==> config.mk <==
export PLATFORM = ihp-sg13g2
export DESIGN_NAME = t5_seqr_flat
export DESIGN_NICKNAME = d
export VERILOG_FILES = /design/src/rtl/t5_seqr_pkg.sv /design/src/rtl/t5_seqr_if.sv /design/src/rtl/t5_hzd.sv /design/src/rtl/t5_seqr.sv /design/src/flat_wrapper.sv
export SDC_FILE = /design/constraint.sdc
export NUM_CORES = 1
export LEC_CHECK = 0
export BUFFER_PORTS_ARGS = -buffer_cell sg13g2_buf_2
export CAP_MARGIN = 10
export CELL_PAD_IN_SITES_DETAIL_PLACEMENT = 1
export CELL_PAD_IN_SITES_GLOBAL_PLACEMENT = 2
export CORE_MARGIN = 20
export CORE_UTILIZATION = 30
export DETAILED_ROUTE_END_ITERATION = 8
export GPL_ROUTABILITY_DRIVEN = 0
export PLACE_DENSITY_LB_ADDON = 0.08
export SYNTH_ARGS = -nofsm -noshare
export SYNTH_HDL_FRONTEND = slang
export SYNTH_SLANG_ARGS = --single-unit
==> constraint.sdc <==
create_clock -name sclk -period 1.4 [get_ports sclk]
set_input_delay 0.28 -clock sclk [delete_from_list [all_inputs] [get_ports sclk]]
set_output_delay 0.28 -clock sclk [all_outputs]
set_load 0.02 [all_outputs]
==> src/rtl/t5_seqr_pkg.sv <==
// T5 pipeline sequencer shared definitions.
// State encoding, PC-select codes and opcode constants.
package t5_seqr_pkg;

  typedef enum logic [1:0] {
    S_BOOT  = 2'd0,
    S_RUN   = 2'd1,
    S_FLUSH = 2'd2,
    S_TRAP  = 2'd3
  } state_t;

  localparam logic [1:0] PC_SEQ  = 2'b00;
  localparam logic [1:0] PC_BRA  = 2'b01;
  localparam logic [1:0] PC_TRAP = 2'b10;
  localparam logic [1:0] PC_RST  = 2'b11;

  localparam logic [4:0] OPC_LOAD = 5'b00000;

endpackage

==> src/rtl/t5_seqr_if.sv <==
// T5 sequencer bus bundle: Wishbone handshakes,
// decode/execute status in, stage controls out.
interface t5_seqr_if;

  logic       iwb_ack;
  logic       iwb_stb;
  logic       dwb_stb;
  logic       dwb_ack;
  logic [4:0] dopc;
  logic [4:0] drd;
  logic [4:0] rs1a;
  logic [4:0] rs2a;
  logic       dexc;
  logic       xbra;
  logic       sena;
  logic       sexe;
  logic       sflush;
  logic       sbub;
  logic [1:0] spcsel;

  modport master (
    input  iwb_ack, dwb_stb, dwb_ack,
    input  dopc, drd, rs1a, rs2a,
    input  dexc, xbra,
    output iwb_stb, sena, sexe,
    output sflush, sbub, spcsel
  );

  modport slave (
    output iwb_ack, dwb_stb, dwb_ack,
    output dopc, drd, rs1a, rs2a,
    output dexc, xbra,
    input  iwb_stb, sena, sexe,
    input  sflush, sbub, spcsel
  );

endinterface

==> src/rtl/t5_hzd.sv <==
// T5 load-use hazard comparator.
// Flags a load in decode whose rd feeds the next instruction.
module t5_hzd
  import t5_seqr_pkg::*;
(
  input  logic [4:0] dopc,
  input  logic [4:0] drd,
  input  logic [4:0] rs1a,
  input  logic [4:0] rs2a,
  output logic       ldhz
);

  assign ldhz = (dopc == OPC_LOAD) && (drd != 5'd0) &&
                ((drd == rs1a) || (drd == rs2a));

endmodule

==> src/rtl/t5_seqr.sv <==
// T5 pipeline sequencer: stage enables, flush,
// bubble and PC select from stall/redirect sources.
module t5_seqr
  import t5_seqr_pkg::*;
#(
  parameter int XLEN     = 32,
  parameter int TRAP_CYC = 2
) (
  input  logic       sclk,
  input  logic       srst,
  t5_seqr_if.master  bus
);

  if (XLEN != 32) begin : g_xlen
    $error("t5_seqr: only XLEN=32 supported");
  end

  state_t     state, state_n;
  logic [7:0] cnt, cnt_n;
  logic       bub_q;
  logic       ldhz;

  t5_hzd u_hzd (
    .dopc (bus.dopc),
    .drd  (bus.drd),
    .rs1a (bus.rs1a),
    .rs2a (bus.rs2a),
    .ldhz (ldhz)
  );

  logic dstall, sel_dst, sel_exc;
  logic sel_bra, sel_hz, sel_nrm;

  // one-hot priority: dstall > dexc > xbra > ldhz
  assign dstall  = bus.dwb_stb & ~bus.dwb_ack;
  assign sel_dst = dstall;
  assign sel_exc = ~dstall & bus.dexc;
  assign sel_bra = ~dstall & ~bus.dexc & bus.xbra;
  assign sel_hz  = ~dstall & ~bus.dexc & ~bus.xbra &
                   ldhz & ~bub_q;
  assign sel_nrm = ~sel_dst & ~sel_exc &
                   ~sel_bra & ~sel_hz;

  always_comb begin
    state_n     = state;
    cnt_n       = cnt;
    bus.iwb_stb = 1'b0;
    bus.sena    = 1'b0;
    bus.sexe    = 1'b0;
    bus.sflush  = 1'b0;
    bus.sbub    = 1'b0;
    bus.spcsel  = PC_SEQ;
    if (srst) begin
      bus.spcsel = PC_RST;
    end else begin
      unique case (state)
        S_BOOT: begin
          bus.spcsel = PC_RST;
          bus.sflush = 1'b1;
          state_n    = S_RUN;
        end
        S_RUN: begin
          bus.iwb_stb = 1'b1;
          unique case (1'b1)
            sel_dst: ;
            sel_exc: begin
              bus.sflush = 1'b1;
              bus.spcsel = PC_TRAP;
              cnt_n      = 8'(TRAP_CYC - 1);
              state_n    = S_TRAP;
            end
            sel_bra: begin
              bus.sflush = 1'b1;
              bus.spcsel = PC_BRA;
              bus.sena   = 1'b1;
              bus.sexe   = 1'b1;
              state_n    = bus.iwb_ack ? S_RUN : S_FLUSH;
            end
            sel_hz: begin
              bus.sexe = 1'b1;
              bus.sbub = 1'b1;
            end
            sel_nrm: begin
              bus.sena = bus.iwb_ack;
              bus.sexe = bus.iwb_ack;
            end
          endcase
        end
        S_FLUSH: begin
          // stale fetch completes; kill it
          bus.iwb_stb = 1'b1;
          if (bus.iwb_ack) begin
            bus.sflush = 1'b1;
            state_n    = S_RUN;
          end
        end
        S_TRAP: begin
          if (cnt == 8'd0) begin
            bus.spcsel = PC_TRAP;
            bus.sena   = 1'b1;
            state_n    = S_RUN;
          end else begin
            cnt_n = cnt - 8'd1;
          end
        end
      endcase
    end
  end

  always_ff @(posedge sclk) begin
    if (srst) begin
      state <= S_BOOT;
      cnt   <= 8'd0;
      bub_q <= 1'b0;
    end else begin
      state <= state_n;
      cnt   <= cnt_n;
      bub_q <= bus.sbub;
    end
  end

endmodule

==> src/flat_wrapper.sv <==
// flat-port wrapper written by rule: the top's interface ports become plain ports
module t5_seqr_flat import t5_seqr_pkg::*;
#(
  parameter int XLEN     = 32,
  parameter int TRAP_CYC = 2
)
  (sclk, srst, bus_iwb_ack, bus_dwb_stb, bus_dwb_ack, bus_dopc, bus_drd, bus_rs1a, bus_rs2a, bus_dexc, bus_xbra, bus_iwb_stb, bus_sena, bus_sexe, bus_sflush, bus_sbub, bus_spcsel);
  t5_seqr_if bus_i ();
  input  logic sclk;
  input  logic srst;
  input wire logic [$bits(bus_i.iwb_ack)-1:0] bus_iwb_ack;
  input wire logic [$bits(bus_i.dwb_stb)-1:0] bus_dwb_stb;
  input wire logic [$bits(bus_i.dwb_ack)-1:0] bus_dwb_ack;
  input wire logic [$bits(bus_i.dopc)-1:0] bus_dopc;
  input wire logic [$bits(bus_i.drd)-1:0] bus_drd;
  input wire logic [$bits(bus_i.rs1a)-1:0] bus_rs1a;
  input wire logic [$bits(bus_i.rs2a)-1:0] bus_rs2a;
  input wire logic [$bits(bus_i.dexc)-1:0] bus_dexc;
  input wire logic [$bits(bus_i.xbra)-1:0] bus_xbra;
  output wire logic [$bits(bus_i.iwb_stb)-1:0] bus_iwb_stb;
  output wire logic [$bits(bus_i.sena)-1:0] bus_sena;
  output wire logic [$bits(bus_i.sexe)-1:0] bus_sexe;
  output wire logic [$bits(bus_i.sflush)-1:0] bus_sflush;
  output wire logic [$bits(bus_i.sbub)-1:0] bus_sbub;
  output wire logic [$bits(bus_i.spcsel)-1:0] bus_spcsel;
  assign bus_i.iwb_ack = bus_iwb_ack;
  assign bus_i.dwb_stb = bus_dwb_stb;
  assign bus_i.dwb_ack = bus_dwb_ack;
  assign bus_i.dopc = bus_dopc;
  assign bus_i.drd = bus_drd;
  assign bus_i.rs1a = bus_rs1a;
  assign bus_i.rs2a = bus_rs2a;
  assign bus_i.dexc = bus_dexc;
  assign bus_i.xbra = bus_xbra;
  assign bus_iwb_stb = bus_i.iwb_stb;
  assign bus_sena = bus_i.sena;
  assign bus_sexe = bus_i.sexe;
  assign bus_sflush = bus_i.sflush;
  assign bus_sbub = bus_i.sbub;
  assign bus_spcsel = bus_i.spcsel;
  t5_seqr #(.XLEN(XLEN), .TRAP_CYC(TRAP_CYC)) u_core (.sclk(sclk), .srst(srst), .bus(bus_i));
endmodule
==> results of run 1 <==
-- worst max-delay path: cells and delay by family --
kind	cells	cell delay (ps)
and+or+nand+nor	2	190
buffers and inverters	2	210
xor gates and xnor gates	1	100
AOI/OAI and AO/OA	2	270
-- what timing repair did --
action | CTS | global route
pin swaps | 0 | 10
gates resized for setup | 4 | 13
endpoints found under the setup margin | 3 | 3
setup buffers | 1 | 2
-- power by group --
group          internal [mW]  total [mW]  switching (mW)
clock network         0.0811       0.157          0.0758
registers              0.439       0.446         0.00694
logic                 0.0832       0.174          0.0913
-- sequential cells by signal, indices dropped and copies added (netlist names) --
register,count
u_core.state,2
u_core.bub_q,1
u_core.cnt,8
-- through the flow --
step	total power, mW	setup TNS [ps]	std cells	instance area [µm²]
floorplan	0.548	0	124	1650
global placement	0.610	0	164	1980
detailed placement	0.614	-5.74	164	1980
CTS	0.780	-7.46	169	2070
global route	0.820	-3.21	171	2140
finish	0.777	0	171	2140
-- kinds of logic after synthesis --
group | after synthesis
and+or+nand+nor | 56
AOI/OAI and AO/OA | 26
other | 1
xor gates and xnor gates | 10
buffers and inverters | 8
muxes | 2
DFF | 11
-- how the worst min path moves through the flow --
stage / startpoint / endpoint / slack (ps)
after floorplan: u_core.cnt[7] / u_core.cnt[7] / 260
after global placement: u_core.cnt[7] / u_core.cnt[7] / 290
after detailed placement: u_core.cnt[7] / u_core.cnt[7] / 290
after CTS: srst / u_core.state[0] / 260
after global routing: srst / u_core.state[0] / 260
final: srst / u_core.state[0] / 260
-- synthesized netlist by cell type --
| cell type | count | area [µm²] |
|---|---|---|
| nand2b_2 | 1 | 14.5 |
| mux2_1 | 2 | 36.3 |
| nor2b_1 | 3 | 27.2 |
| nand3_1 | 3 | 27.2 |
| a22oi_1 | 2 | 21.7 |
| nor2b_2 | 1 | 12.7 |
| nand2b_1 | 7 | 63.5 |
| o21ai_1 | 8 | 72.6 |
| buf_1 | 2 | 14.5 |
| xor2_1 | 4 | 58.1 |
| or2_1 | 3 | 27.2 |
| nand2_1 | 5 | 36.3 |
| inv_1 | 5 | 27.2 |
| a21oi_1 | 15 | 136 |
| tiehi | 1 | 7.26 |
| xnor2_1 | 6 | 87.1 |
| nor3_1 | 7 | 63.5 |
| nor4_1 | 4 | 43.5 |
| a21o_1 | 1 | 12.7 |
| or4_1 | 2 | 29.0 |
| buf_8 | 1 | 23.6 |
| nor2_1 | 11 | 79.8 |
| and2_1 | 1 | 9.07 |
| nand4_1 | 2 | 21.8 |
| nand3b_1 | 3 | 38.1 |
| dfrbpq_1 | 11 | 539 |
| nor4_2 | 1 | 21.8 |
| nand2_2 | 2 | 21.8 |
-- layout make-up --
cell class / instances / area, µm² / area share, %
sequential: 11 / 550 / 25.7
inverter: 5 / 27.2 / 1.27
clock inverter: 1 / 5.44 / 0.254
timing repair buffer: 46 / 410 / 19.2
tie: 11 / 79.8 / 3.73
clock buffer: 3 / 43.5 / 2.04
multi-input combinational: 94 / 1020 / 47.8
-- routing by layer --
| metal | global-route usage, % | routed length, µm | share of wire, % | vias to the layer above |
|---|---|---|---|---|
| Metal1 | - | - | - | 510 |
| Metal2 | 11.8 | 2240 | 56 | 416 |
| Metal3 | 6.69 | 1710 | 43 | 4 |
| Metal4 | 0 | 32 | 0.80 | 0 |
| Metal5 | 0 | 0 | 0 | - |
==> results.ini, run 1 <==
[synthesis]
synth_area_mm2=0.00157
synth-simple-area-share_pct=34.1
synth-xor-area-share_pct=9.23
synthCells=114
ys_ff_latch=11
synth_cell_types=28
yosysWarningCount=1
synth_comb_area_leader=simple AND/OR/NAND/NOR gates
muxShareOfSynthArea_pct=2.31
synth_compound_area_share_pct=15.5
synth.yosys.seq_area_share_pct=34.3
syn_avg_cell_area_um2=13.8

[detailed_routing]
wire_per_inst_um=23.3
dr_total_vias=930
drc=0
vias_per_cell=5.44
firstDrtPassIters=4
wl_um=3980
drt_iter0_drc=53
ant_nets=0

[worst_setup_path]
end_kind=output port
path_class=in2out
crit_top_cell=buf_2
r2r_end=u_core.cnt[3]
cp_slowest_cell=o21ai_1
start_kind=input port
regToRegSetupSlack_ps=260
crit_required_ps=1120
max_stage_delay_ps=150
cp_max_fo=4
crit_path_start=bus_drd[2]
crit-reg2reg-launch=u_core.cnt[7]
reg2reg_depth=7
arrival_ps=1060
crit_chain=buf_2, xnor2_1, nand3_1, nor3_2, o21ai_1, a21oi_1, buf_2
crit_end=bus_sexe

[cts]
cts_sinks=11
path_clk_slew_ps=50
clockBufferDepth=2
clkLatencyLatePin_ps=170
hold_buffers=0
cts_tree=done
cts_htree_levels=1
cts_root_buf=buf_4
cts_buffers=3

[finish]
fill_cells=372
drive_gt1_share_pct=32.7
area_delta_synth_final_pct=36.0
fin_util_pct=43.7
layout_commonest_cell=buf_2
n_antenna_cell=0
final_cell_mix=33 x buf_2, 15 x a21oi_1, 12 x buf_1, 11 x nor2_1, 11 x tiehi
nNetsFinal=199

[place]
pre_cts_ws_ps=-5.74
port_buffers=33
dpl.hpwl_um=3450

[timing]
fmax_mhz=745
rsz0062_at_grt=yes
finalCriticalPeriod_ps=1340
relSlewSlack_pct=91.4
skew_ps=1.35
setup_ws_ps=57.5
final_max_slew_viol_count=0
worst_slew_pin_slew_ps=217
fin_hold_ws_ps=265
drv_fanout=0
setup_viol=0
period_share_pct=95.9
final_hold_viol_count=0

[run_status]
outcome=complete, no violations

[power_and_ir_drop]
p_per_area_mw_per_mm2=363
peakVddDrop_uv=3330
p_leak_nw=164

[global_routing]
gr-total-overflow=0
antenna_found_initial=0
grt_max_degree=8
gr-usage-all-layers_pct=4.46
grt_first_pass_wirelength_um=6260
first_global_vias=1017

[floorplan]
die_w_um=112
die-area_mm2=0.0126
start_util_pct=32.1
nWellTaps=0
die_h_um=112
fp-row-count=18
core_area_mm2=0.00490
num_io_pins=34

[worst_hold_path]
hold_path.class=in2reg
whs_path_depth=2

[flow_run]
cap_violations=0

No activity file was read; power rests on OpenSTA's default activity.
==> run 2: changes to the inputs <==
Settings changed: SYNTH_HIERARCHICAL set to 1.
==> run 2 against run 1 <==
Against the previous run: the run now ends with negative setup slack unresolved; final cell count unchanged; via count up 3.7%; clock power about the same; routed wire length up 5.4%; critical path depth up 3; global-route usage about the same; largest cell class unchanged; largest power group unchanged.
==> results.ini, run 2 <==
[timing]
setup_viol=3
worst_slew_pin_slew_ps=225
finalCriticalPeriod_ps=1580
setup_ws_ps=-178
fin_hold_ws_ps=274
fmax_mhz=634
relSlewSlack_pct=91.0
skew_ps=1.35
drv_fanout=0
period_share_pct=113
rsz0062_at_grt=yes
final_hold_viol_count=0
final_max_slew_viol_count=0

[finish]
top_register=u_core/cnt
fin_util_pct=45.5
regArea_um2=541
multi_input_area_um2=982
area_delta_synth_final_pct=40.5
final_cell_mix=25 x buf_2, 13 x a21oi_1, 11 x tiehi, 10 x dfrbpq_1, 10 x buf_1
nNetsFinal=199
fill_cells=373
layout_commonest_cell=buf_2
largestRegisters=u_core/cnt: 8 flops, u_core/state: 2 flops, u_core/bub_q: 1 flops
final_area_mm2=0.00225
n_antenna_cell=0
finalNonFillerCells=171
drive_gt1_share_pct=25.1
largest_reg_flops=8

[synthesis]
synth.yosys.seq_area_share_pct=33.7
synth_cell_types=28
synth.largest_area_cell=dfrbpq_1
synthCells=115
yosys-top-cells-area=dfrbpq_1 34%, a21oi_1 7.4%, xor2_1 5.4%
yosysTopAreaCellShare_pct=33.7
synth_area_mm2=0.00160
synthTopCellsByCount=13 x a21oi_1, 11 x dfrbpq_1, 8 x nand3_1
synthFlopType=dfrbpq_1
yosysWarningCount=5
syn_avg_cell_area_um2=13.9
ys_ff_latch=11
yosysMostFrequentCell=a21oi_1

[cts]
path_clk_slew_ps=50
clkLatencyLatePin_ps=170
cts_root_buf=buf_4
cts_sinks=11
cts_tree=done
cts_htree_levels=1
clockBufferDepth=2
cts_buffers=3

[worst_setup_path]
path_class=in2out
end_kind=output port
arrival_ps=1300
start_kind=input port
cp_max_fo=3
crit_required_ps=1120

[power_and_ir_drop]
power.total_mw=0.739
peakVddDrop_uv=2390
p_leak_nw=164
p_per_area_mw_per_mm2=329

[floorplan]
die-area_mm2=0.0128
num_io_pins=34
start_util_pct=32.4
die_h_um=113
core_area_mm2=0.00493
nWellTaps=0
fp-row-count=18
die_w_um=113

[detailed_routing]
routed.top_layer=Metal4
vias_per_cell=5.64
drt_iter0_drc=51
drc=0
wl_metal4_um=28
wl_metal3_um=1830
wire_per_inst_um=24.6
dr_total_vias=964
wl_um=4200
firstDrtPassIters=4
wl_metal2_um=2340
ant_nets=0

[place]
dpl.hpwl_um=3500
port_buffers=33
place_area_mm2=0.00202
placed_cells=167

[global_routing]
gr-total-overflow=0
antenna_found_initial=0
first_global_vias=1023
gr-usage-all-layers_pct=4.50
grt_first_pass_wirelength_um=6370
grt_max_degree=9

[run_status]
outcome=complete, but fails checks
violations=negative setup slack

[flow_run]
cap_violations=0

[worst_hold_path]
hold_path.class=in2reg

==> run 2: cell count changes after synthesis, sizes merged, moves of 3 or more <==
cell / before / now
nand3: 3 / 8
nor2: 11 / 7
or3: 0 / 4
nand2b: 8 / 5
==> run 2: report_power, final <==
| group | switching (mW) | internal, mW | total (mW) |
|---|---|---|---|
| combinational | 0.0677 | 0.0800 | 0.148 |
| sequential | 0.00555 | 0.430 | 0.436 |
| clock | 0.0742 | 0.0811 | 0.155 |
==> run 2: routing by layer <==
layer	GRT usage [%]	vias up
Metal1	-	517
Metal2	11.6	443
Metal3	7.01	4
Metal4	0	0
Metal5	0	-
==> run 2: cells by family (layout without fill, tap and decap cells) <==
group | after synthesis | after routing | share of synthesized area, %
AOI/OAI and AO/OA | 26 | 26 | 16.2
xor gates and xnor gates | 10 | 10 | 9.08
buffers and inverters | 10 | 56 | 4.88
DFF | 11 | 11 | 33.7
other | 1 | 11 | 0.454
and+or+nand+nor | 57 | 57 | 35.6
==> run 2: layout make-up <==
cell class,count,area share (%)
Multi-Input combinational cell,93,43.7
Clock buffer,3,1.94
Clock inverter,1,0.242
Inverter,7,1.70
Tie cell,11,3.55
Sequential cell,11,24.1
Timing Repair Buffer,45,24.8
==> run 2: path summary, 6_finish.rpt <==
| kind | cells past startpoint | startpoint | to | slack (ps) |
|---|---|---|---|---|
| setup / recovery | 10 | bus_drd[2] | bus_sexe | -180 |
| hold / removal | 2 | bus_xbra | u_core/bub_q | 270 |
| setup reg to reg | 5 | u_core/state[0] | u_core/cnt[1] | 350 |
| hold reg to reg | 2 | u_core/cnt[7] | u_core/cnt[7] | 320 |
==> run 2: critical path: stages <==
cell      delay, ps
buf_8            60
xor2_1          110
nor3_2          100
nand3_1          80
a221oi_1        170
nand2b_1        120
buf_1           100
nor3_2           90
or2_1           110
buf_8            80
==> run 2: repair_timing <==
| item | CTS | global route |
|---|---|---|
| setup buffers | 0 | 0 |
| setup endpoints to repair | 3 | 4 |
| hold buffers | 0 | 0 |
| pin swaps | 4 | 2 |
| gates resized for setup | 10 | 4 |
==> run 2: stage by stage <==
stage / worst slack, ps / TNS (ps)
after floorplan: -21.0 / -21.0
after global placement: -148 / -386
after detailed placement: -206 / -541
after CTS: -162 / -422
after global routing: -227 / -606
final: -178 / -465
==> run 3: changes to the inputs <==
Clock period 1.4 ns to 1.6 ns, I/O delays scaled along.
==> run 3 against run 2 <==
Against the previous run: the flow still finishes with violations (negative setup slack); largest cell class unchanged; hold slack improved by 59 ps; sequential cell count unchanged; clock power decreased by 12%; sequential share of layout area decreased by 0.061 points; count of clock-buffer cells in the layout unchanged; die area unchanged; largest power group unchanged; global-route usage increased by 0.29 points; cell area about the same; critical path type unchanged; via count decreased by 2.0%.
==> results.ini, run 3 (synthesized netlist as in run 2, its figures left out) <==
[global_routing]
first_global_vias=1028
grt_first_pass_wirelength_um=6680
antenna_found_initial=0
gr-usage-all-layers_pct=4.79
grt_max_degree=9
gr-total-overflow=0

[power_and_ir_drop]
combPwrFrac_pct=20.0
p_per_area_mw_per_mm2=288
p_clk_share_pct=21.0
netSwitchingFraction_pct=20.2
p_seq_share_pct=59.0
p_int_mw=0.517
netSwitchingPower_mw=0.131
p_leak_nw=164
peakVddDrop_uv=2200

[finish]
n_antenna_cell=0
largest_reg_flops=8
top_register=u_core/cnt
nNetsFinal=198
largestRegisters=u_core/cnt: 8 flops, u_core/state: 2 flops, u_core/bub_q: 1 flops
finalNonFillerCells=170
layout_commonest_cell=buf_2
final_area_mm2=0.00224
final_cell_mix=26 x buf_2, 12 x a21oi_1, 11 x dfrbpq_1, 11 x tiehi, 10 x buf_1
fill_cells=368
area_delta_synth_final_pct=40.4
drive_gt1_share_pct=25.9

[timing]
fmax_mhz=587
setup_ws_ps=-104
setup_viol=3
period_share_pct=107
worst_slew_pin_slew_ps=204
final_max_slew_viol_count=0
skew_ps=1.34
rsz0062_at_grt=yes
finalCriticalPeriod_ps=1700
relSlewSlack_pct=91.9
final_hold_viol_count=0
drv_fanout=0

[worst_setup_path]
arrival_ps=1380
path_class=in2out
end_kind=output port
crit_required_ps=1280
regToRegSetupSlack_ps=520
cp_max_fo=2
start_kind=input port

[flow_run]
cap_violations=0

[place]
placed_cells=165
pre_cts_ws_ps=-84.9
port_buffers=33
place_area_mm2=0.00200
dpl.hpwl_um=3460

[run_status]
violations=negative setup slack
outcome=complete, but fails checks

[detailed_routing]
wire_per_inst_um=25.7
vias_per_cell=5.56
drt_iter0_drc=20
ant_nets=0
dr_total_vias=945
drc=0
wl_um=4370
firstDrtPassIters=4

[cts]
clockBufferDepth=2
path_clk_slew_ps=40
cts_sinks=11
cts_tree=done
cts_buffers=3
clkLatencyLatePin_ps=170
hold_buffers=0
cts_htree_levels=1
cts_root_buf=buf_4

[floorplan]
start_util_pct=32.4
die_h_um=113
fp-row-count=18
num_io_pins=34
nWellTaps=0
die_w_um=113
die-area_mm2=0.0128
core_area_mm2=0.00493

[worst_hold_path]
hold_path.class=in2reg

[run 3: changes by cell type in the layout (fill, tap and decap cells not counted)]
cell,previous run,this run
buf_8,9,6
buf_16,1,2
a21oi_1,13,12
buf_2,25,26
nor3_2,2,3
dfrbpq_1,10,11
dfrbpq_2,1,0
nor2_1,7,6
a21oi_2,0,1
nor3_1,5,4
nor2_2,0,1
[run 3: layout make-up]
class | instances | area, µm² | area share [%]
clock inverter | 1 | 5.44 | 0.243
inverter | 7 | 38.1 | 1.70
multi-input combinational | 93 | 998 | 44.5
sequential | 11 | 539 | 24.0
tie | 11 | 79.8 | 3.56
timing repair buffer | 44 | 541 | 24.1
clock buffer | 3 | 43.5 | 1.94
[run 3: timing repair]
action	in CTS	in global routing
pin swaps	6	7
gates resized for setup	13	2
setup endpoints to repair	3	3
cloned	0	0
setup buffers	0	1
[run 3: worst paths after layout]
kind / startpoint / cells after the start / to
worst max-delay path: bus_rs2a[2] / 11 / bus_sena
worst min-delay path: bus_xbra / 2 / u_core/bub_q
worst max register to register: u_core/state[0] / 5 / u_core/cnt[1]
worst min register to register: u_core/cnt[7] / 2 / u_core/cnt[7]
[run 3: critical path: stages]
cell      delay [ps]
buf_2             70
xor2_1           110
nor3_2           100
nand3_1           80
a221oi_1         170
nand2b_1         110
buf_1            100
a21oi_2           70
nor2_2            40
a21o_1           120
buf_8             80
[run 3: power groups by stage]
stage,combinational (mW),sequential [mW],clock (mW)
floorplan,0.0603,0.385,0
global placement,0.105,0.387,0
detailed placement,0.107,0.387,0
CTS,0.125,0.381,0.147
global route,0.142,0.381,0.159
finish,0.130,0.382,0.136
[run 3: per-stage QoR]
step	TNS, ps	power [mW]	hold WS (ps)	util, %
after floorplan	0	0.445	297	-
after global placement	-98.7	0.492	323	40.6
after detailed placement	-166	0.494	333	40.6
after CTS	-74.9	0.654	324	44.6
after global routing	-581	0.682	320	45.5
final	-237	0.647	332	45.5
[run 3: metal layers]
metal   wire length [µm]  global-route usage, %  up-vias  share of wire [%]
Metal3              1880                   7.27        0                 43
Metal2              2490                   12.6      426                 57
Metal4                 0                      0        0                  0
Metal5                 0                      0        -                  0
Metal1                 -                      -      519                  -
